`config.mk`:
```
export PLATFORM = ihp-sg13g2
export DESIGN_NAME = prog_loader
export DESIGN_NICKNAME = d
export VERILOG_FILES = /design/src/rtl/prog_loader.sv
export SDC_FILE = /design/constraint.sdc
export NUM_CORES = 1
export LEC_CHECK = 0
export ABC_CLOCK_PERIOD_IN_PS = 1350
export BUFFER_PORTS_ARGS = -buffer_cell sg13g2_buf_4
export CAP_MARGIN = 20
export CORE_UTILIZATION = 45
export CTS_CLUSTER_SIZE = 4
export DETAILED_ROUTE_END_ITERATION = 8
export HOLD_SLACK_MARGIN = 0.12
export PLACE_DENSITY = 0.79
export SYNTH_ARGS = -nofsm -noshare
export SYNTH_HDL_FRONTEND = slang
export SYNTH_SLANG_ARGS = --single-unit
```
`constraint.sdc`:
```
create_clock -name clk -period 1.35 [get_ports clk]
set_input_delay 0.2025 -clock clk [delete_from_list [all_inputs] [get_ports clk]]
set_output_delay 0.2025 -clock clk [all_outputs]
set_load 0.03 [all_outputs]
```
`src/rtl/prog_loader.sv`:
```
// Byte-stream program loader: packs byte pairs into 16-bit words, writes them to the
// instruction SRAM, verifies a trailing XOR checksum and only then releases the CPU.
module prog_loader #(
    parameter int ADDR_W = 4,
    parameter int DATA_W = 16
) (
    input  logic              clk,
    input  logic              rst,
    input  logic              start_i,
    input  logic              in_valid_i,
    input  logic [7:0]        in_data_i,
    output logic              in_ready_o,
    output logic [ADDR_W-1:0] mem_addr_o,
    output logic [DATA_W-1:0] mem_wdata_o,
    output logic              mem_we_o,
    output logic              mem_sel_o,
    output logic              cpu_hold_o,
    output logic              busy_o,
    output logic              done_o,
    output logic              err_o
);

    typedef enum logic [2:0] {
        S_IDLE, S_LO, S_HI, S_WR, S_CSUM, S_DONE, S_ERR
    } state_e;

    state_e              state_q, state_d;
    logic [ADDR_W-1:0]   cnt_q, cnt_d;
    logic [7:0]          lo_q, lo_d;
    logic [7:0]          xor_q, xor_d;
    logic [ADDR_W-1:0]   addr_q, addr_d;
    logic [DATA_W-1:0]   wdata_q, wdata_d;
    logic                ready;
    logic                xfer;

    assign xfer = in_valid_i & ready;

    // NOTE: sequential state uses non-blocking (<=) so every register samples pre-edge values.
    always_ff @(posedge clk or negedge rst) begin
        if (!rst) begin
            state_q <= S_IDLE;
            cnt_q   <= '0;
            lo_q    <= '0;
            xor_q   <= '0;
            addr_q  <= '0;
            wdata_q <= '0;
        end else begin
            state_q <= state_d;
            cnt_q   <= cnt_d;
            lo_q    <= lo_d;
            xor_q   <= xor_d;
            addr_q  <= addr_d;
            wdata_q <= wdata_d;
        end
    end

    // NOTE: every signal gets a default first, so no path through the case can infer a latch.
    always_comb begin
        state_d = state_q;
        cnt_d   = cnt_q;
        lo_d    = lo_q;
        xor_d   = xor_q;
        addr_d  = addr_q;
        wdata_d = wdata_q;
        unique case (state_q)
            S_IDLE, S_DONE, S_ERR: begin
                if (start_i) begin
                    cnt_d   = '0;
                    xor_d   = '0;
                    state_d = S_LO;
                end
            end
            S_LO: begin
                if (xfer) begin
                    lo_d    = in_data_i;
                    xor_d   = xor_q ^ in_data_i;
                    state_d = S_HI;
                end
            end
            S_HI: begin
                if (xfer) begin
                    xor_d   = xor_q ^ in_data_i;
                    wdata_d = {in_data_i, lo_q};
                    addr_d  = cnt_q;
                    state_d = S_WR;
                end
            end
            S_WR: begin
                cnt_d   = cnt_q + 1'b1;
                state_d = (addr_q == '1) ? S_CSUM : S_LO;
            end
            S_CSUM: begin
                if (xfer) state_d = (in_data_i == xor_q) ? S_DONE : S_ERR;
            end
            default: state_d = S_IDLE;
        endcase
    end

    // All status outputs are plain decodes of the state register, hence glitch-free levels.
    always_comb begin
        ready      = (state_q == S_LO) || (state_q == S_HI) || (state_q == S_CSUM);
        busy_o     = (state_q == S_LO) || (state_q == S_HI) || (state_q == S_WR) ||
                     (state_q == S_CSUM);
        in_ready_o = ready;
        mem_we_o   = (state_q == S_WR);
        mem_sel_o  = busy_o;
        cpu_hold_o = (state_q != S_DONE);
        done_o     = (state_q == S_DONE);
        err_o      = (state_q == S_ERR);
        mem_addr_o  = addr_q;
        mem_wdata_o = wdata_q;
    end

endmodule

```
==> results of run 1 <==
[final cells by class]
class,count,area [um^2]
Fill cell,422,3462
Clock inverter,5,27.22
Timing Repair Buffer,55,680.4
Inverter,6,32.66
Sequential cell,43,2108
Multi-Input combinational cell,124,1404
Clock buffer,9,130.6
[per-stage QoR]
step | total power, mW | setup TNS (ps)
after floorplan | 4.033 | -4.632
after global placement | 4.484 | 0
after detailed placement | 4.537 | 0
after CTS | 5.066 | 0
after global routing | 5.287 | 0
final | 5.037 | 0
[what timing repair did]
item | CTS | global route
setup buffers | 0 | 1
setup endpoints to repair | 0 | 2
resized for setup | 0 | 1
[worst max-delay path, delay by kind of cell, from the launching register on]
| family | cells | cell delay (ps) |
|---|---|---|
| simple gates | 1 | 110 |
| flops | 1 | 230 |
| buf+inv | 2 | 180 |
| compound gates | 1 | 120 |
| xor+xnor | 1 | 180 |
[kinds of logic after synthesis]
logic type	count (synthesis)	share of synthesized area [%]
mux	29	14.30
xor+xnor	2	0.7862
compound gates	37	9.581
flops	43	57.05
buf+inv	14	4.914
simple gates	56	13.37
[registers in the layout, indices dropped and copies added, names as in the netlist]
| name | count |
|---|---|
| mem_wdata_o | 16 |
| lo_q | 8 |
| xor_q | 8 |
| cnt_q | 4 |
| mem_addr_o | 4 |
| state_q | 3 |
[synth_stat cells]
library cell / instances
and2_1: 3
a21oi_1: 6
nand2_2: 2
buf_1: 2
a221oi_1: 1
nand3_1: 2
xnor2_1: 1
dfrbpq_1: 43
a22oi_1: 1
buf_16: 1
mux2_1: 28
nor2b_1: 8
nor4_1: 1
buf_2: 2
buf_8: 3
nand2b_1: 15
mux2_2: 1
a21o_1: 3
nor2_1: 12
nor2_2: 2
xor2_1: 1
inv_1: 6
nand4_1: 5
o21ai_1: 26
nand2_1: 6
[where the power goes]
part / switching [mW] / total [mW] / internal (mW)
Sequential: 0.240 / 2.74 / 2.50
Clock: 0.278 / 0.534 / 0.256
Combinational: 0.892 / 1.77 / 0.875
Total: 1.41 / 5.04 / 3.63
[routing by layer]
metal / GRT usage (%) / up-vias / wire length (um)
Metal1: - / 779 / -
Metal2: 14.55 / 601 / 3365
Metal3: 8.280 / 14 / 2525
Metal4: 0 / 0 / 70
Metal5: 0 / - / 0
[worst paths after layout]
path                       cells past startpoint  slack, ps        from        endpoint
max                                            5        100  state_q[0]       mem_sel_o
min                                            1        180         rst         lo_q[3]
max reg2reg                                    5        220  state_q[0]        xor_q[1]
min reg2reg                                    1        300    cnt_q[3]        cnt_q[3]
max in group asynchronous                      3        750         rst  mem_wdata_o[8]
min in group clk                               2        180  in_valid_i      state_q[1]
==> flow_summary.json, run 1 <==
{
  "hpwlAfterDp_um": 4712,
  "gp_congestion": 0.4976,
  "synth_cells": 181,
  "crit_required_ps": 1150,
  "coreArea_mm2": 0.007845,
  "die_width_um": 125.6,
  "slew_headroom_pct": 85.15,
  "synthesis.area_mm2": 0.003692,
  "h-tree-depth": 3,
  "period_needed_ps": 1247,
  "grt_max_degree": 9,
  "insertion_delay_ps": 220,
  "post-synth-top-area-cell": "dfrbpq_1",
  "power.density_mw_per_mm2": 1149,
  "yosysSeqAreaShare_pct": 57.05,
  "hold_violations": 0,
  "portBuffers": 38,
  "dpl_cell_area_mm2": 0.004217,
  "critPathKind": "reg -> out",
  "grt_overflow_total": 0,
  "vias_per_cell": 5.760,
  "synth_area_leaders": "dfrbpq_1, mux2_1, o21ai_1, nand2b_1, nor2_1",
  "clock.fmax_mhz": 801.8,
  "cts.sinks": 43,
  "vias": 1394,
  "drive_above_1_share_pct": 23.14,
  "ctsHoldBuffers": 0,
  "synth_seq_cells": 43,
  "final_cells": 242,
  "finalInstanceArea_mm2": 0.004384,
  "fin_util_pct": 55.87,
  "taps": 0,
  "antennaDiodeCount": 0,
  "ys_types": 25,
  "crit_path_end_kind": "primary output",
  "setup_viol": 0,
  "ios": 39,
  "worstPathCellList": "xor2_1 > inv_1 > o21ai_1 > nand2b_1 > buf_4",
  "drt-initial-drc-count": 67,
  "fin_skew_ps": 3.890,
  "cp_max_fo": 5,
  "synth_top_area_share_pct": 57.05,
  "syn_area_per_cell_um2": 20.40,
  "critPathLaunchType": "register",
  "ir_drop_v": 0.01442,
  "hold_path_class": "in -> async",
  "wl_per_cell_um": 24.63,
  "grt_pass1_vias": 1480,
  "root_buffer": "buf_4",
  "synth-warning-count": 1,
  "critPathSlowestCell": "dfrbpq_1",
  "drt_first_pass_iters": 4,
  "status": "finished clean",
  "grt_pass1_wl_um": 9367,
  "worst_slew_pin_slew_ps": 372.4,
  "whs_ps": 175.2,
  "drc_errors": 0,
  "tritoncts": "done",
  "crit_arrival_ps": 1040,
  "leakage_nw": 244.2,
  "die_h_um": 125.6,
  "fin_crit_sh_pct": 92.38,
  "cap_violations": 0,
  "syn_nets": 193,
  "pre_cts_ws_ps": 203.7,
  "drv_fanout": 0,
  "std_cell_rows": 23,
  "slew_violations": 0,
  "mostFrequentLayoutCell": "buf_4",
  "setup_slack_ps": 102.8,
  "max_stage_delay_ps": 230,
  "rsz0062_at_grt": "false",
  "grtUsageTotal_pct": 5.512,
  "dieArea_mm2": 0.01577,
  "nets": 251,
  "cts_buffers": 9,
  "dp.cells": 227,
  "syn2layout_area_growth_pct": 18.72,
  "final_cell_mix": "buf_4, dfrbpq_1, mux2_1, o21ai_1, nand2b_1",
  "antenna_found_initial": 0,
  "final_antenna_net_count": 0,
  "wl_um": 5960,
  "initial_utilization_pct": 47.06,
  "clk_pin_slew_worst_paths_ps": 40,
  "cts_buffer_depth": 2
}
Note: power is estimated with default switching activity, not from simulation.
==> run 2, diff against run 1 <==
--- a/config.mk
+++ b/config.mk
@@ -13,6 +13,8 @@
 export DETAILED_ROUTE_END_ITERATION = 8
 export HOLD_SLACK_MARGIN = 0.12
 export PLACE_DENSITY = 0.79
+export REMOVE_ABC_BUFFERS = 1
+export SLEW_MARGIN = 40
 export SYNTH_ARGS = -nofsm -noshare
 export SYNTH_HDL_FRONTEND = slang
 export SYNTH_SLANG_ARGS = --single-unit
==> run 2 against run 1 <==
Net effect:
- count of clock-buffer cells in the layout unchanged
- flip-flop and latch count unchanged
- first-iteration DRC count up 33%
- final cell count unchanged
- hold slack worse by 6.3 ps
- combinational power about the same
- die area unchanged
- critical path depth down 1
- register-to-register slack about the same
- clock skew up 0.57 ps
- global-route usage up 0.13 points
- sequential share of layout area down 0.18 points
- highest routed layer unchanged
==> flow_summary.json, run 2 (synthesis results as in run 1) <==
{
  "gp_congestion": 0.4816,
  "antennaDiodeCount": 0,
  "route.metal3.wl_um": 2697,
  "setup_slack_ps": 85.73,
  "metal2_usage_pct": 13.61,
  "ios": 39,
  "nets": 251,
  "rr_worst_depth": 7,
  "rsz0062_at_grt": "false",
  "hold_path_class": "in -> async",
  "tritoncts": "done",
  "grt_pass1_vias": 1567,
  "mostFrequentLayoutCell": "buf_4",
  "drv_fanout": 0,
  "antenna_found_initial": 0,
  "cts_buffer_depth": 2,
  "grtUsageTotal_pct": 5.642,
  "wl_metal2_um": 3024,
  "cap_violations": 0,
  "drive_above_1_share_pct": 24.38,
  "dieArea_mm2": 0.01577,
  "drc_errors": 0,
  "final_antenna_net_count": 0,
  "setup_viol": 0,
  "drt_first_pass_iters": 4,
  "grt_overflow_total": 0,
  "largest_reg_flops": 16,
  "status": "finished clean",
  "pwr-share-clk_pct": 10.6,
  "clock.fmax_mhz": 791.0,
  "die_width_um": 125.6,
  "hpwlAfterDp_um": 4537,
  "metal3_usage_pct": 9.097,
  "taps": 0,
  "busiest_layer": "Metal2",
  "syn2layout_area_growth_pct": 19.16,
  "portBuffers": 38,
  "grt_max_degree": 9,
  "coreArea_mm2": 0.007845,
  "multi_input_area_mm2": 0.001413,
  "fin_skew_ps": 4.461,
  "crit_arrival_ps": 1060,
  "crit_path_end_kind": "primary output",
  "std_cell_rows": 23,
  "swShare_pct": 28.00,
  "crit_required_ps": 1150,
  "slew_headroom_pct": 84.63,
  "die_h_um": 125.6,
  "wl_per_cell_um": 24.59,
  "leakage_nw": 245.4,
  "final_cell_mix": "buf_4, dfrbpq_1, mux2_1, o21ai_1, nand2b_1",
  "critPathKind": "reg -> out",
  "timing.rr.start": "state_q[1]",
  "fin_crit_sh_pct": 93.65,
  "rr_endpoint": "xor_q[1]",
  "initial_utilization_pct": 47.06,
  "worst_slew_pin_slew_ps": 385.4,
  "hold_violations": 0,
  "fin_util_pct": 56.08,
  "ir_drop_v": 0.01343,
  "fillers": 416,
  "h-tree-depth": 3,
  "grt_use_metal4_pct": 0.4528,
  "slew_violations": 0,
  "root_buffer": "buf_4",
  "seq_area_mm2": 0.002108,
  "cts.sinks": 43,
  "wl_um": 5950,
  "sequentialPowerShare_pct": 53.8,
  "reg2reg_slack_ps": 220,
  "power.density_mw_per_mm2": 1150,
  "cp_max_fo": 6,
  "cts_buffers": 9,
  "critPathLaunchType": "register",
  "period_needed_ps": 1264,
  "pwr-share-comb_pct": 35.5,
  "intPower_mw": 3.644,
  "p_sw_mw": 1.417,
  "pre_cts_ws_ps": 203.7,
  "grt_pass1_wl_um": 9756,
  "drt-initial-drc-count": 89,
  "insertion_delay_ps": 230,
  "tns_ps": 0,
  "clk_pin_slew_worst_paths_ps": 40,
  "vias": 1441,
  "wl_metal4_um": 227,
  "vias_per_cell": 5.955
}
-- run 2: cell count changes in the layout (fill, tap and decap cells not counted) --
| cell | before | now |
|---|---|---|
| buf_1 | 14 | 13 |
| buf_4 | 47 | 48 |
| nand2b_2 | 0 | 1 |
| nor2b_1 | 8 | 7 |
| nor2b_2 | 0 | 1 |
| nand2b_1 | 15 | 14 |
-- run 2: stage by stage --
stage | cell area [um^2] | hold WS, ps | power, mW | std cells
final | 4400 | 169.0 | 5.061 | 242
after global routing | 4400 | 151.7 | 5.341 | 242
after CTS | 4387 | 166.3 | 5.084 | 242
after detailed placement | 4222 | 284.7 | 4.537 | 227
after global placement | 4222 | 283.4 | 4.484 | 227
after floorplan | 3544 | 269.6 | 3.795 | 173
-- run 2: what timing repair did --
| item | in CTS | in global routing |
|---|---|---|
| hold buffers | 0 | 0 |
| resized for setup | 0 | 4 |
| setup endpoints to repair | 2 | 4 |
| pin swaps | 1 | 0 |
| setup buffers | 1 | 0 |
-- run 2: power by group through the flow --
| stage | combinational [mW] | sequential [mW] | clock, mW |
|---|---|---|---|
| detailed placement | 1.79 | 2.75 | 0 |
| floorplan | 0.850 | 2.94 | 0 |
| finish | 1.80 | 2.72 | 0.538 |
| CTS | 1.80 | 2.73 | 0.548 |
| global placement | 1.74 | 2.74 | 0 |
| global route | 1.95 | 2.79 | 0.602 |
-- run 2: final cells by class --
class                   count  share of cell area [%]
clock inverters             5                  0.6186
repair buffers             55                   15.63
inverters                   6                  0.7423
flip-flops and latches     43                   47.92
clock buffers               9                   2.969
multi-input cells         124                   32.12
-- run 2: critical path, cell delays in order, from the launching register on --
cell and delay (ps):
dfrbpq_1 240, buf_1 170, nor2b_1 190, and2_1 120
buf_4 110
-- run 2: worst max path at each step --
stage,slack [ps],cells past startpoint,from,endpoint
CTS,50,6,state_q[0],mem_sel_o
detailed placement,200,6,in_valid_i,xor_q[7]
global route,1,5,state_q[1],mem_sel_o
global placement,240,6,in_valid_i,xor_q[2]
floorplan,40,4,state_q[1],busy_o
finish,90,4,state_q[1],err_o
-- run 2: routing by layer --
layer | share of wire, % | vias to the layer above
Metal1 | - | 781
Metal2 | 51 | 626
Metal3 | 45 | 34
Metal4 | 3.8 | 0
Metal5 | 0 | -
==> run 3, diff against run 2 <==
--- a/config.mk
+++ b/config.mk
@@ -12,7 +12,7 @@
 export CTS_CLUSTER_SIZE = 4
 export DETAILED_ROUTE_END_ITERATION = 8
 export HOLD_SLACK_MARGIN = 0.12
-export PLACE_DENSITY = 0.79
+export PLACE_DENSITY_LB_ADDON = 0.05
 export REMOVE_ABC_BUFFERS = 1
 export SLEW_MARGIN = 40
 export SYNTH_ARGS = -nofsm -noshare
==> run 3 against run 2 <==
Net effect:
- final area increased by 0.17%
- sequential share of layout area barely moved
- critical path depth did not move
- largest cell class unchanged
- final cell count shrank 0.41%
==> flow_summary.json, run 3 (synthesis results as in run 1) <==
{
  "status": "finished clean",
  "slew_headroom_pct": 83.91,
  "worstPathCellList": "buf_1 > o21ai_1 > nand2b_2 > buf_8",
  "std_cell_rows": 23,
  "wl_um": 6480,
  "fin_crit_sh_pct": 90.81,
  "grt_use_metal4_pct": 0,
  "grt_pass1_wl_um": 10350,
  "critPathTopFamily": "flip-flops",
  "final_antenna_net_count": 0,
  "cp_max_fo": 8,
  "hold_violations": 0,
  "leakage_nw": 248.2,
  "coreArea_mm2": 0.007845,
  "insertion_delay_ps": 230,
  "dieArea_mm2": 0.01577,
  "hold_path_class": "in -> reg",
  "crit_arrival_ps": 1020,
  "portBuffers": 38,
  "rsz0062_at_grt": "true",
  "tritoncts": "done",
  "busiest_layer": "Metal2",
  "clk_pin_slew_worst_paths_ps": 50,
  "metal3_usage_pct": 8.825,
  "largest_reg_flops": 16,
  "hpwlAfterDp_um": 4896,
  "drv_fanout": 0,
  "ir_drop_v": 0.009118,
  "antennaDiodeCount": 0,
  "critPathKind": "reg -> out",
  "grt_pass1_vias": 1572,
  "slew_violations": 0,
  "grt_max_degree": 9,
  "wl_per_cell_um": 26.89,
  "final_cell_mix": "buf_4, dfrbpq_1, mux2_1, o21ai_1, nand2b_1",
  "crit_required_ps": 1150,
  "power.density_mw_per_mm2": 1175,
  "initial_utilization_pct": 47.06,
  "ctsHoldBuffers": 0,
  "metal2_usage_pct": 16.42,
  "drt_first_pass_iters": 4,
  "cts.sinks": 43,
  "grt_overflow_total": 0,
  "fillers": 405,
  "period_needed_ps": 1226,
  "cts_buffer_depth": 2,
  "taps": 0,
  "vias": 1462,
  "drt-initial-drc-count": 72,
  "whs_ps": 174.5,
  "setup_viol": 0,
  "crit_path_end_kind": "primary output",
  "cap_violations": 0,
  "die_h_um": 125.6,
  "nets": 250,
  "critPathLaunchType": "register",
  "multi_input_area_mm2": 0.001413,
  "h-tree-depth": 3,
  "seq_area_mm2": 0.002110,
  "drc_errors": 0,
  "drive_above_1_share_pct": 24.90,
  "clock.fmax_mhz": 815.7,
  "antenna_found_initial": 0,
  "cts_buffers": 9,
  "grtUsageTotal_pct": 6.072,
  "root_buffer": "buf_4",
  "mostFrequentLayoutCell": "buf_4",
  "critPathSlowestCell": "dfrbpq_1",
  "ios": 39,
  "crit_buf_inv": 2,
  "power_mw": 5.180,
  "fin_skew_ps": 4.179,
  "max_stage_delay_ps": 270,
  "die_width_um": 125.6,
  "vias_per_cell": 6.066,
  "gp_congestion": 0.4863,
  "syn2layout_area_growth_pct": 19.36,
  "worst_slew_pin_slew_ps": 403.5
}
run 3: changes by cell type in the layout (fill, tap and decap cells not counted), sizes merged:
cell	delta
buf	-1
run 3: what timing repair did:
item                       CTS  global route
gates resized for setup      0             7
setup buffers                1             2
pin swaps                    1             2
setup endpoints to repair    2             5
run 3: worst paths after layout:
check	from	to	slack (ps)	cells past startpoint
worst min register to register	cnt_q[3]	cnt_q[3]	310	1
worst max register to register	state_q[2]	xor_q[4]	170	5
min in group asynchronous	rst	state_q[0]	190	1
worst max-delay path	state_q[2]	busy_o	120	4
max in group asynchronous	rst	lo_q[1]	730	3
worst min-delay path	in_valid_i	state_q[1]	170	2
run 3: area by class of cell:
type	count	share of cell area, %
sequential	43	47.88
multi-input combinational	124	32.07
timing repair buffer	54	15.73
clock buffer	9	2.964
inverter	6	0.7410
clock inverter	5	0.6175
run 3: stage by stage:
| stage | TNS [ps] | worst slack, ps | instance area [um^2] | util (%) | instances |
|---|---|---|---|---|---|
| final | 0 | 124.1 | 4407 | 56.17 | 241 |
| after global placement | 0 | 214.2 | 4195 | 53.47 | 224 |
| after detailed placement | 0 | 152.2 | 4195 | 53.47 | 224 |
| after floorplan | 0 | 42.15 | 3544 | - | 173 |
| after global routing | -14.67 | -7.636 | 4407 | 56.17 | 241 |
| after CTS | 0 | 25.05 | 4360 | 55.57 | 239 |
run 3: where the power goes:
group	switching, mW	internal (mW)
Clock	0.293	0.256
Sequential	0.237	2.50
Combinational	0.940	0.956
run 3: worst reg2reg max path, stage delays in order, from the launching register on:
cell and delay, ps:
dfrbpq_1 270, nor2b_1 120, a21o_1 130, a22oi_1 320, o21ai_1 150, o21ai_1 60
run 3: routing by layer:
metal   wire length (um)  vias up
Metal1                 -      776
Metal2              3683      674
Metal3              2745       12
Metal4                51        0
Metal5                 0        -
